**src/rtl/stopwatch_pkg.sv**
```systemverilog
// stopwatch_pkg: shared state encoding and BCD digit type for the stopwatch
package stopwatch_pkg;
  typedef enum logic [1:0] {IDLE, RUN, LAP, PAUSE} sw_state_t;
  typedef logic [3:0] bcd_t;
  localparam bcd_t BCD_MAX = 4'd9;
endpackage

```
**src/rtl/bcd_digit.sv**
```systemverilog
// bcd_digit: one decimal digit counter with synchronous clear and carry out
module bcd_digit
  import stopwatch_pkg::*;
(
  input  logic clk,
  input  logic rstn,
  input  logic clr,
  input  logic inc,
  output bcd_t q,
  output logic carry
);
  assign carry = inc & (q == BCD_MAX);
  // digit register: clear wins, otherwise step 0..9 with rollover on carry
  always_ff @(posedge clk or negedge rstn)
    if (!rstn) q <= '0;
    else if (clr) q <= '0;
    else if (inc) q <= carry ? '0 : q + 4'd1;
endmodule

```
**src/rtl/stopwatch_ctrl.sv**
```systemverilog
// stopwatch_ctrl: run/lap/pause FSM, prescaler and lap latch over a two-digit BCD count
module stopwatch_ctrl
  import stopwatch_pkg::*;
#(
  parameter int TICK_DIV = 1000
) (
  input  logic       clk,
  input  logic       rstn,
  input  logic       start_stop,
  input  logic       lap,
  input  logic       clear,
  output logic [3:0] disp_tens,
  output logic [3:0] disp_ones,
  output logic       running,
  output logic       lap_active,
  output logic       wrap
);
  localparam int PW = TICK_DIV > 1 ? $clog2(TICK_DIV) : 1;
  sw_state_t state_q, state_d;
  logic [PW-1:0] pre_q, pre_d;
  bcd_t tens, ones, lat_tens_q, lat_ones_q;
  logic active, tick, clr, lap_cap, ones_carry, wrap_next;
  logic running_q, lap_active_q, wrap_q;
  assign active  = state_q == RUN || state_q == LAP;
  assign tick    = active && pre_q == PW'(TICK_DIV - 1);
  assign clr     = state_q == PAUSE && clear;
  assign lap_cap = state_q == RUN && !start_stop && lap;
  // next state: only commands legal in the current state, clear > start_stop > lap
  always_comb begin
    state_d = state_q;
    case (state_q)
      IDLE:  state_d = start_stop ? RUN : IDLE;
      RUN:   state_d = start_stop ? PAUSE : lap ? LAP : RUN;
      LAP:   state_d = start_stop ? PAUSE : lap ? RUN : LAP;
      PAUSE: state_d = clear ? IDLE : start_stop ? RUN : PAUSE;
    endcase
    pre_d = (clr || tick) ? '0 : active ? pre_q + PW'(1) : pre_q;
  end
  bcd_digit u_ones (.clk(clk), .rstn(rstn), .clr(clr), .inc(tick), .q(ones), .carry(ones_carry));
  bcd_digit u_tens (.clk(clk), .rstn(rstn), .clr(clr), .inc(ones_carry), .q(tens), .carry(wrap_next));
  // state, prescaler, lap latch and registered status outputs
  always_ff @(posedge clk or negedge rstn)
    if (!rstn) begin
      state_q      <= IDLE;
      pre_q        <= '0;
      lat_tens_q   <= '0;
      lat_ones_q   <= '0;
      running_q    <= 1'b0;
      lap_active_q <= 1'b0;
      wrap_q       <= 1'b0;
    end else begin
      state_q      <= state_d;
      pre_q        <= pre_d;
      lat_tens_q   <= lap_cap ? tens : lat_tens_q;
      lat_ones_q   <= lap_cap ? ones : lat_ones_q;
      running_q    <= state_d == RUN || state_d == LAP;
      lap_active_q <= state_d == LAP;
      wrap_q       <= wrap_next;
    end
  assign disp_tens  = lap_active_q ? lat_tens_q : tens;
  assign disp_ones  = lap_active_q ? lat_ones_q : ones;
  assign running    = running_q;
  assign lap_active = lap_active_q;
  assign wrap       = wrap_q;
endmodule

```
**config.mk**
```make
export PLATFORM = ihp-sg13g2
export DESIGN_NAME = stopwatch_ctrl
export DESIGN_NICKNAME = d
export VERILOG_FILES = /design/src/rtl/stopwatch_pkg.sv /design/src/rtl/bcd_digit.sv /design/src/rtl/stopwatch_ctrl.sv
export SDC_FILE = /design/constraint.sdc
export NUM_CORES = 1
export LEC_CHECK = 0
export BUFFER_PORTS_ARGS = -buffer_cell sg13g2_buf_2
export CAP_MARGIN = 15
export CORE_MARGIN = 20
export CORE_UTILIZATION = 29
export CTS_CLUSTER_DIAMETER = 40
export DETAILED_ROUTE_END_ITERATION = 10
export GPL_ROUTABILITY_DRIVEN = 0
export PLACE_DENSITY = 0.47
export SYNTH_ARGS = -nofsm -noshare
export SYNTH_HDL_FRONTEND = slang
export SYNTH_SLANG_ARGS = --single-unit
export TNS_END_PERCENT = 50
```
**constraint.sdc**
```tcl
create_clock -name clk -period 2.4 [get_ports clk]
set_input_delay 0.24 -clock clk [delete_from_list [all_inputs] [get_ports clk]]
set_output_delay 0.24 -clock clk [all_outputs]
set_load 0.005 [all_outputs]
```
==> Flow_metrics.wiki, run 1 <==
{| class="wikitable"
! Metric !! Value
|-
| Post-route setup TNS || 0 ns
|-
| Root buffer cell || sg13g2_buf_4
|-
| Fraction of power consumed by sequential logic || 0.621
|-
| Via-to-Cell Ratio || 6.28
|-
| Kind of path behind the tightest hold check || input port to async pin
|-
| Flops & latches, synth || 31
|-
| Post-Syn Nets || 183
|-
| Cell area after placement || 3160 um2
|-
| Count of max-cap constraint violations || 0
|-
| Final WL || 5030 um
|-
| Number of buffers on the longest clock path || 2
|-
| CTS H-Tree Depth || 3
|-
| Post-placement setup slack || 0.981 ns
|-
| Port-buffer cells || 15
|-
| Layout fillers || 661
|-
| Number of antenna violations at the first check in global routing || 0
|-
| Post-CTS setup buffer count || 0
|-
| Clk pin slew, worst setup/hold paths || 0.04 ns
|-
| Crit. End Element || register
|-
| Via count of the first global-routing pass || 1,340
|-
| Clock tree from TritonCTS || done
|-
| Worst setup skew after layout || 0.00298 ns
|-
| Worst slew pin tran || 0.383 ns
|-
| Post-Synthesis Cells || 178
|-
| Placement row count || 26
|-
| Post-Layout Inst Area || 3290 um2
|-
| Number of optimization iterations in the first detailed-route pass || 4
|-
| Share of post-route cells with drive strength above 1 || 0.127
|-
| Final Cycle Share || 0.590
|-
| Power Internal || 1.11 mW
|-
| PnR worst setup slack || 0.984 ns
|-
| Area growth from synthesis to final layout || 8.62%
|-
| Seq/Total Area, Yosys || 0.501
|-
| Power spent charging and discharging nets || 0.339 mW
|-
| Effective utilization at floorplan || 0.303
|-
| Wire length of the first global-routing pass || 8160 um
|-
| Total number of vias || 1,281
|-
| Overall global routing resource usage || 0.0379
|-
| ANT nets after route || 0
|-
| Leakage power summed over all cells || 430 nW
|-
| Max-fanout violation count || 0
|-
| Final Max Tran Viols || 0
|-
| Crit path DAT || 1.51 ns
|-
| Die width || 142 um
|-
| Ordered list of cells on the worst path || xor2_1 -> and4_1 -> buf_1 -> nand3_1 -> mux2_1 -> nor4_2
|-
| Clock network fraction of design power || 0.180
|-
| Number of resized instances in the post-cts repair step || 0
|-
| Switching Share || 0.235
|-
| Overall die area || 20,200 um2
|-
| DRC || 0
|-
| Die Height || 142 um
|-
| Cell at the slowest stage of the critical path || sg13g2_dfrbpq_1
|-
| Final number of hold-violating endpoints || 0
|-
| Fmax || 0.706 GHz
|-
| Max VDD drop || 2.66 mV
|-
| Remaining Overflow, GRT || 0
|-
| Outcome || completed
|-
| Diodes inserted || 0
|-
| Warning count from the yosys run || 1
|-
| Final routed wire length divided by cell count || 24.7 um
|-
| FF-to-FF setup slack || 0.98 ns
|-
| Synthesized area divided by synthesized cell count || 17.0 um2
|-
| Pwr dens || 439 nW/um2
|-
| Initial DRC Count || 64
|-
| Pin count of the biggest net entering global routing || 9
|-
| Final-layout worst hold slack || 0.243 ns
|-
| Worst Setup Path Type || register to register
|-
| Setup violations, final || 0
|-
| Standard cell core area || 10,000 um2
|-
| Inserted Clock Buffers || 9
|-
| Setup crit start kind || register
|-
| Required @ worst endpoint || 2.50 ns
|-
| Hold Buf Count CTS || 0
|-
| Part of the total power dissipated in combinational logic || 0.199
|-
| Boundary Pins || 16
|-
| Worst-Skew Late Latency || 0.23 ns
|-
| Detailed Place HPWL || 3760 um
|-
| Remaining max-slew budget at the tightest pin || 0.847
|-
| Tapcell Cnt || 0
|-
| Max stage delay on crit path || 0.25 ns
|-
| Minimum clock period after layout || 1.42 ns
|-
| Post-synthesis cell type count || 28
|-
| Net count, final || 210
|-
| Peak fanout along the critical path || 8
|-
| Clock sink count || 31
|-
| Unrepaired setup endpoints after global routing || false
|-
| Cell area after synthesis || 3030 um2
|}
[power groups by stage]
| stage | logic [mW] | registers [mW] | clock network [mW] |
|---|---|---|---|
| floorplan | 0.222 | 0.888 | 0 |
| global placement | 0.294 | 0.907 | 0 |
| detailed placement | 0.292 | 0.908 | 0 |
| CTS | 0.294 | 0.900 | 0.270 |
| global route | 0.326 | 0.911 | 0.291 |
| finish | 0.287 | 0.898 | 0.260 |
[per-stage QoR]
stage,utilization,instances,power (mW)
after floorplan,-,178,1.11
after global routing,0.329,204,1.53
after detailed placement,0.316,194,1.20
after CTS,0.329,204,1.46
final,0.329,204,1.45
after global placement,0.316,194,1.20
[layout make-up]
type	count	area [um2]	area share
repair buffers	24	201	0.0612
clock inverters	1	5.44	0.00165
multi-input cells	132	1400	0.425
inverters	7	38.1	0.0116
clock buffers	9	131	0.0397
flip-flops and latches	31	1520	0.461
[worst max-delay path, delay by kind of cell, from the launching register on]
kind	cells	cell delay, ns
xor gates and xnor gates	1	0.23
buffers and inverters	1	0.16
DFF	1	0.25
muxes	1	0.16
and+or+nand+nor	3	0.49
[state kept, by name, summed over array words and instances (netlist names)]
register / flops
pre_q: 10
lat_ones_q: 4
lat_tens_q: 4
u_ones.q: 4
u_tens.q: 4
state_q: 2
lap_active: 1
running: 1
wrap: 1
[routing by layer]
| metal | wire [um] | global-route usage | vias to the layer above |
|---|---|---|---|
| Metal5 | 0 | 0 | - |
| Metal4 | 7 | 0 | 0 |
| Metal3 | 2370 | 0.0652 | 2 |
| Metal2 | 2660 | 0.0889 | 578 |
| Metal1 | - | - | 701 |
[layout by cell type (no fill, tap or decap), types with 7 or more instances in the layout]
cell / Yosys / layout
sg13g2_a21oi_1: 9 / 9
sg13g2_buf_4: 0 / 9
sg13g2_o21ai_1: 14 / 14
sg13g2_dfrbpq_1: 31 / 31
sg13g2_nand3_1: 9 / 9
sg13g2_mux2_1: 13 / 13
sg13g2_xor2_1: 7 / 7
sg13g2_inv_1: 7 / 8
sg13g2_nand2_1: 18 / 18
sg13g2_buf_2: 1 / 15
sg13g2_nor2_1: 16 / 16
sg13g2_buf_1: 6 / 9
[synthesized netlist by cell type (all sizes together)]
cell	n	area, um2
o21ai	14	127
nor2	16	116
nor2b	1	9.07
dfrbpq	31	1520
nand2b	6	54.4
a22oi	1	10.8
nand3b	3	38.1
nand2	18	131
or3	1	12.7
a21oi	9	81.6
nand4	6	65.3
xor2	7	102
and2	6	54.4
nor4	3	43.5
or2	1	9.07
and4	4	58.1
a221oi	1	14.5
nor3	6	61.7
xnor2	2	29.0
inv	7	38.1
and3	5	63.5
nand3	9	81.6
buf	8	76.2
mux2	13	236
[kinds of logic (layout without fill, tap and decap cells)]
kind of cell / Yosys count / in the layout / synth area share
compound gates: 25 / 25 / 0.0772
buf+inv: 15 / 41 / 0.0377
xor+xnor: 9 / 9 / 0.0431
mux: 13 / 13 / 0.0778
simple gates: 85 / 85 / 0.263
flops: 31 / 31 / 0.501
[path summary, 6_finish.rpt]
| path | start | end | cells past startpoint |
|---|---|---|---|
| min in group clk | clear | pre_q[2] | 3 |
| max in group asynchronous | rstn | u_ones.q[1] | 3 |
| worst max-delay path | state_q[1] | u_tens.q[3] | 6 |
| worst min register to register | lat_tens_q[3] | lat_tens_q[3] | 1 |
| worst max register to register | state_q[1] | u_tens.q[3] | 6 |
| worst min-delay path | rstn | pre_q[1] | 1 |
(Power assumes the default switching activity.)
==> inputs of run 2 (changes only) <==
PLACE_DENSITY = 0.49   (was 0.47)
clock period = 1.16 ns   (was 2.4 ns; I/O delays follow)
==> run 2 against run 1 <==
Sequential power rose by 100%. Cell count rose by 12%. Via count rose by 6.2%. Clock power rose by 110%. Clock skew rose by 0.0013 ns. Setup slack got worse by 0.95 ns. Register-to-register slack got worse by 0.95 ns. Utilization rose by 2.3 points. Largest power group unchanged. Clock-buffer cell count did not move.
==> Flow_metrics.wiki, run 2 (same netlist as run 1, synthesis figures left out) <==
{| class="wikitable"
! Metric !! Value
|-
| Setup violations, final || 0 (unchanged)
|-
| Switching Share || 0.240 (was 0.235)
|-
| Final Max Tran Viols || 0 (unchanged)
|-
| Leakage power summed over all cells || 419 nW (was 430 nW)
|-
| Fmax || 0.887 GHz (was 0.706 GHz)
|-
| Clock tree from TritonCTS || done (unchanged)
|-
| Launching element of the worst setup path || pre_q[1] (was state_q[1])
|-
| Standard cell core area || 10,000 um2 (unchanged)
|-
| Diodes inserted || 0 (unchanged)
|-
| Crit path DAT || 1.22 ns (was 1.51 ns)
|-
| Required @ worst endpoint || 1.25 ns (was 2.50 ns)
|-
| Commonest non-fill, non-tap cell in the layout || sg13g2_dfrbpq_1 (unchanged)
|-
| Unrepaired setup endpoints after global routing || true (was false)
|-
| Setup crit start kind || register (unchanged)
|-
| Max-fanout violation count || 0 (unchanged)
|-
| Root buffer cell || sg13g2_buf_4 (unchanged)
|-
| Effective utilization at floorplan || 0.303 (unchanged)
|-
| Commonest cells after routing, fill and taps aside || 30 x sg13g2_dfrbpq_1, 28 x sg13g2_buf_1, 19 x sg13g2_buf_2 (was 31 x sg13g2_dfrbpq_1, 18 x sg13g2_nand2_1, 16 x sg13g2_nor2_1)
|-
| Power Internal || 2.38 mW (was 1.11 mW)
|-
| Worst-Skew Late Latency || 0.22 ns (was 0.23 ns)
|-
| Area growth from synthesis to final layout || 16.1% (was 8.62%)
|-
| Via-to-Cell Ratio || 5.94 (was 6.28)
|-
| Tapcell Cnt || 0 (unchanged)
|-
| Largest register FFs || 10 (unchanged)
|-
| Minimum clock period after layout || 1.13 ns (was 1.42 ns)
|-
| Final Cycle Share || 0.972 (was 0.590)
|-
| ANT nets after route || 0 (unchanged)
|-
| Fraction of power consumed by sequential logic || 0.580 (was 0.621)
|-
| Endpoint of the most critical register-to-register path || u_tens.q[3] (unchanged)
|-
| Initial DRC Count || 52 (was 64)
|-
| Remaining max-slew budget at the tightest pin || 0.910 (was 0.847)
|-
| Max VDD drop || 9.45 mV (was 2.66 mV)
|-
| Worst Setup Path Type || register to register (unchanged)
|-
| Final-layout worst hold slack || 0.141 ns (was 0.243 ns)
|-
| Placement row count || 26 (unchanged)
|-
| CTS H-Tree Depth || 3 (unchanged)
|-
| Boundary Pins || 16 (unchanged)
|-
| Final number of hold-violating endpoints || 0 (unchanged)
|-
| Pwr dens || 890 nW/um2 (was 439 nW/um2)
|-
| Clock network fraction of design power || 0.173 (was 0.180)
|-
| Number of optimization iterations in the first detailed-route pass || 4 (unchanged)
|-
| Overall global routing resource usage || 0.0389 (was 0.0379)
|-
| Power spent charging and discharging nets || 0.751 mW (was 0.339 mW)
|-
| Crit. End Element || register (unchanged)
|-
| Count of max-cap constraint violations || 0 (unchanged)
|-
| Count of placed standard cells including taps || 215 (was 194)
|-
| FF-to-FF setup slack || 0.03 ns (was 0.98 ns)
|-
| Via count of the first global-routing pass || 1,425 (was 1,340)
|-
| Clk pin slew, worst setup/hold paths || 0.04 ns (about the same)
|-
| Share of post-route cells with drive strength above 1 || 0.166 (was 0.127)
|-
| Number of antenna violations at the first check in global routing || 0 (unchanged)
|-
| Number of buffers on the longest clock path || 2 (unchanged)
|-
| Critical register-to-register path startpoint || pre_q[1] (was state_q[1])
|-
| Total number of vias || 1,361 (was 1,281)
|-
| Worst setup skew after layout || 0.00427 ns (was 0.00298 ns)
|-
| Outcome || completed (unchanged)
|-
| Peak fanout along the critical path || 3 (was 8)
|-
| Worst slew pin tran || 0.225 ns (was 0.383 ns)
|-
| Final routed wire length divided by cell count || 23.1 um (was 24.7 um)
|-
| Overall die area || 20,200 um2 (unchanged)
|-
| Clock sink count || 31 (unchanged)
|-
| Register with the most flip-flops || pre_q (unchanged)
|-
| Wire length of the first global-routing pass || 8500 um (was 8160 um)
|-
| Final core occ || 0.352 (was 0.329)
|-
| Die width || 142 um (unchanged)
|-
| Final WL || 5290 um (was 5030 um)
|-
| Cells on worst reg2reg path || 5 (was 6)
|-
| Pin count of the biggest net entering global routing || 9 (unchanged)
|-
| Net count, final || 235 (was 210)
|-
| Part of the total power dissipated in combinational logic || 0.247 (was 0.199)
|-
| Count of non-filler cells in the finished layout || 229 (was 204)
|-
| Die Height || 142 um (unchanged)
|-
| Remaining Overflow, GRT || 0 (unchanged)
|-
| Inserted Clock Buffers || 9 (unchanged)
|-
| DRC || 0 (unchanged)
|-
| Detailed Place HPWL || 4030 um (was 3760 um)
|-
| Port-buffer cells || 15 (unchanged)
|-
| Kind of path behind the tightest hold check || input port to async pin (unchanged)
|}
==> run 2: cell types whose count changed in the layout (fill, tap and decap cells not counted) <==
cell,before,now
sg13g2_buf_1,9,28
sg13g2_buf_2,15,19
sg13g2_nand2_1,18,15
sg13g2_nand2_2,0,3
sg13g2_and3_1,5,4
sg13g2_and3_2,0,1
sg13g2_and4_1,4,3
sg13g2_and4_2,0,1
sg13g2_buf_4,9,10
sg13g2_buf_8,0,1
sg13g2_dfrbpq_1,31,30
sg13g2_dfrbpq_2,0,1
==> run 2: area by class of cell <==
cell class | count | area, um2
Sequential cell | 31 | 1520
Multi-Input combinational cell | 132 | 1410
Inverter | 7 | 38.1
Timing Repair Buffer | 49 | 414
Clock buffer | 9 | 131
Fill cell | 650 | 6480
Clock inverter | 1 | 5.44
==> run 2: worst max-delay path by stage <==
stage                             end  slack (ns)  depth (start not counted)
after global placement    u_tens.q[3]       -0.02                          5
final                     u_tens.q[3]        0.03                          5
after CTS                 u_tens.q[2]      0.0009                          5
after floorplan           u_tens.q[2]       0.002                          6
after global routing      u_tens.q[3]       -0.04                          5
after detailed placement  u_tens.q[3]       -0.02                          5
==> run 2: layer usage <==
metal	wire length [um]	global-route usage	up-vias
Metal5	0	0	-
Metal4	2	0	0
Metal3	2550	0.0702	2
Metal2	2740	0.0873	608
Metal1	-	-	751
==> run 2: timing repair <==
item	4_1_cts	5_1_grt
setup buffers	0	4
gates resized for setup	2	7
hold buffers	0	0
pin swaps	2	3
setup endpoints to repair	6	15
==> run 2: worst max-delay path, stage by stage (launching register included) <==
cell and delay, ns:
sg13g2_dfrbpq_1 0.18, sg13g2_and4_2 0.21, sg13g2_and4_1 0.16, sg13g2_nand3_1 0.14, sg13g2_mux2_1 0.17, sg13g2_nor4_2 0.12
==> run 2: per-stage QoR <==
step / setup TNS [ns] / total power [mW] / setup WS [ns] / cell area [um2]
5_1_grt: -0.115 / 3.31 / -0.0426 / 3520
3_5_place_dp: -0.0375 / 2.57 / -0.0229 / 3330
3_3_place_gp: -0.0312 / 2.57 / -0.0182 / 3330
6_report: 0 / 3.13 / 0.0327 / 3520
4_1_cts: 0 / 3.14 / 0.000918 / 3470
2_1_floorplan: 0 / 2.30 / 0.00178 / 3030
==> run 2: power by group through the flow <==
| stage | logic, mW | clock network (mW) | registers (mW) |
|---|---|---|---|
| floorplan | 0.460 | 0 | 1.84 |
| global placement | 0.743 | 0 | 1.83 |
| detailed placement | 0.743 | 0 | 1.83 |
| CTS | 0.761 | 0.564 | 1.82 |
| global route | 0.867 | 0.608 | 1.83 |
| finish | 0.772 | 0.542 | 1.82 |
==> inputs of run 3 (changes only) <==
CTS_BUF_LIST = sg13g2_buf_4 sg13g2_buf_8   (was not set)
clock period = 1 ns   (was 1.16 ns; I/O delays follow)
==> run 3 against run 2 <==
The flow now finishes with violations (setup timing). Register-to-register slack worse by 0.13 ns. Global-route usage about the same. Utilization up 2.8 points. Non-clock buffer count up 16. Largest cell class unchanged. Total power up 25%.
==> Flow_metrics.wiki, run 3 (same netlist as run 1, synthesis figures left out) <==
{| class="wikitable"
! Metric !! Value
|-
| Outcome || finished, violations left (was completed)
|-
| Violations in the final reports || setup timing
|-
| Metal2 Usage GRT || 0.0882 (was 0.0873)
|-
| GR Util Metal3 || 0.0688 (was 0.0702)
|-
| Final Cycle Share || 1.10 (was 0.972)
|-
| Commonest cells after routing, fill and taps aside || 36 x sg13g2_buf_1, 26 x sg13g2_dfrbpq_1, 23 x sg13g2_buf_2 (was 30 x sg13g2_dfrbpq_1, 28 x sg13g2_buf_1, 19 x sg13g2_buf_2)
|-
| Final number of hold-violating endpoints || 0 (unchanged)
|-
| Detailed Place HPWL || 4140 um (was 4030 um)
|-
| Count of max-cap constraint violations || 0 (unchanged)
|-
| Metal4 usage in global routing || 0 (unchanged)
|-
| Root buffer cell || sg13g2_buf_4 (unchanged)
|-
| Setup crit start kind || register (unchanged)
|-
| CTS H-Tree Depth || 3 (unchanged)
|-
| DRC || 0 (unchanged)
|-
| Max VDD drop || 6.85 mV (was 9.45 mV)
|-
| Die Height || 142 um (unchanged)
|-
| Number of buffers on the longest clock path || 2 (unchanged)
|-
| Count of placed standard cells including taps || 232 (was 215)
|-
| Worst slew pin tran || 0.231 ns (was 0.225 ns)
|-
| Pin count of the biggest net entering global routing || 9 (unchanged)
|-
| Port-buffer cells || 15 (unchanged)
|-
| Inserted Clock Buffers || 9 (unchanged)
|-
| Remaining Overflow, GRT || 0 (unchanged)
|-
| Pwr dens || 1030 nW/um2 (was 890 nW/um2)
|-
| Minimum clock period after layout || 1.10 ns (was 1.13 ns)
|-
| Crit. End Element || register (unchanged)
|-
| Kind of path behind the tightest hold check || input port to async pin (unchanged)
|-
| Total number of vias || 1,364 (was 1,361)
|-
| Number of antenna violations at the first check in global routing || 0 (unchanged)
|-
| Unrepaired setup endpoints after global routing || true (unchanged)
|-
| Hold Buf Count CTS || 0 (unchanged)
|-
| Boundary Pins || 16 (unchanged)
|-
| Area growth from synthesis to final layout || 25.3% (was 16.1%)
|-
| Worst setup skew after layout || 0.00513 ns (was 0.00427 ns)
|-
| Power Total || 3.92 mW (was 3.13 mW)
|-
| Count of non-filler cells in the finished layout || 251 (was 229)
|-
| Final Max Tran Viols || 0 (unchanged)
|-
| Register with the most flip-flops || pre_q (unchanged)
|-
| Remaining max-slew budget at the tightest pin || 0.908 (was 0.910)
|-
| Crit path DAT || 1.20 ns (was 1.22 ns)
|-
| Clock tree from TritonCTS || done (unchanged)
|-
| Clock sink count || 31 (unchanged)
|-
| Final-layout worst hold slack || 0.125 ns (was 0.141 ns)
|-
| Via-to-Cell Ratio || 5.43 (was 5.94)
|-
| Overall die area || 20,200 um2 (unchanged)
|-
| Fmax || 0.912 GHz (was 0.887 GHz)
|-
| Share of post-route cells with drive strength above 1 || 0.211 (was 0.166)
|-
| Wire length of the first global-routing pass || 8450 um (was 8500 um)
|-
| Placement row count || 26 (unchanged)
|-
| Die width || 142 um (unchanged)
|-
| Effective utilization at floorplan || 0.303 (unchanged)
|-
| Final routed wire length divided by cell count || 21.5 um (was 23.1 um)
|-
| Setup violations, final || 11 (was 0)
|-
| Busiest layer in global routing || Metal2 (unchanged)
|-
| Cell area after placement || 3490 um2 (was 3330 um2)
|-
| Leakage power summed over all cells || 403 nW (was 419 nW)
|-
| Net count, final || 251 (was 235)
|-
| Number of optimization iterations in the first detailed-route pass || 3 (was 4)
|-
| PnR worst setup slack || -0.0959 ns (was 0.0327 ns)
|-
| Required @ worst endpoint || 1.10 ns (was 1.25 ns)
|-
| Standard cell core area || 10,000 um2 (unchanged)
|-
| Post-Layout Inst Area || 3800 um2 (was 3520 um2)
|-
| Via count of the first global-routing pass || 1,455 (was 1,425)
|-
| Largest register FFs || 10 (unchanged)
|-
| Peak fanout along the critical path || 5 (was 3)
|-
| Final WL || 5390 um (was 5290 um)
|-
| ANT nets after route || 0 (unchanged)
|-
| Max-fanout violation count || 0 (unchanged)
|-
| Worst-Skew Late Latency || 0.22 ns (about the same)
|-
| Initial DRC Count || 60 (was 52)
|-
| Overall global routing resource usage || 0.0387 (was 0.0389)
|-
| Layout fillers || 647 (was 650)
|-
| Tapcell Cnt || 0 (unchanged)
|-
| Diodes inserted || 0 (unchanged)
|-
| Worst Setup Path Type || register to register (unchanged)
|-
| Commonest non-fill, non-tap cell in the layout || sg13g2_buf_1 (was sg13g2_dfrbpq_1)
|-
| Clk pin slew, worst setup/hold paths || 0.04 ns (about the same)
|-
| Post-placement setup slack || -0.137 ns (was -0.0229 ns)
|}
==> run 3: layout make-up <==
| class | instances | area [um2] | area share |
|---|---|---|---|
| flip-flops and latches | 31 | 1530 | 0.402 |
| clock buffers | 9 | 131 | 0.0344 |
| repair buffers | 65 | 633 | 0.167 |
| clock inverters | 7 | 38.1 | 0.0100 |
| multi-input cells | 132 | 1430 | 0.376 |
| inverters | 7 | 39.9 | 0.0105 |
==> run 3: path summary, 6_finish.rpt <==
check	slack (ns)	cells after the start	startpoint	endpoint
max in group asynchronous	0.57	2	rstn	pre_q[8]
max reg2reg	-0.1	6	state_q[1]	u_ones.q[3]
min in group clk	0.13	3	clear	pre_q[2]
min reg2reg	0.32	1	lat_ones_q[1]	lat_ones_q[1]
max	-0.1	6	state_q[1]	u_ones.q[3]
min	0.13	1	rstn	state_q[1]
==> run 3: metrics by stage <==
stage	setup TNS (ns)	utilization
global placement	-1.89	0.349
floorplan	-0.278	-
CTS	-0.547	0.374
detailed placement	-1.85	0.349
finish	-0.613	0.380
global route	-1.96	0.380
==> run 3: power breakdown <==
| group | switching, mW | internal [mW] | total, mW |
|---|---|---|---|
| Sequential | 0.0996 | 2.03 | 2.13 |
| Clock | 0.316 | 0.350 | 0.667 |
| Combinational | 0.516 | 0.610 | 1.13 |
| Total | 0.932 | 2.99 | 3.92 |
==> run 3: worst max-delay path, cell delays in order (launching register included) <==
cell and delay, ns:
sg13g2_dfrbpq_2 0.20, sg13g2_xor2_1 0.14, sg13g2_and4_1 0.21, sg13g2_buf_2 0.12
sg13g2_nand3_1 0.11, sg13g2_o21ai_1 0.11, sg13g2_a21oi_1 0.08
==> run 3: routing by layer <==
layer | vias up | share of wire | wire [um]
Metal3 | 4 | 0.45 | 2450
Metal2 | 570 | 0.54 | 2940
Metal4 | 0 | 0.00093 | 5
Metal1 | 790 | - | -
Metal5 | - | 0 | 0
==> run 3: repair_timing <==
item / 4_1_cts / 5_1_grt
setup buffers: 3 / 0
pin swaps: 8 / 7
setup endpoints to repair: 31 / 27
gates resized for setup: 12 / 11
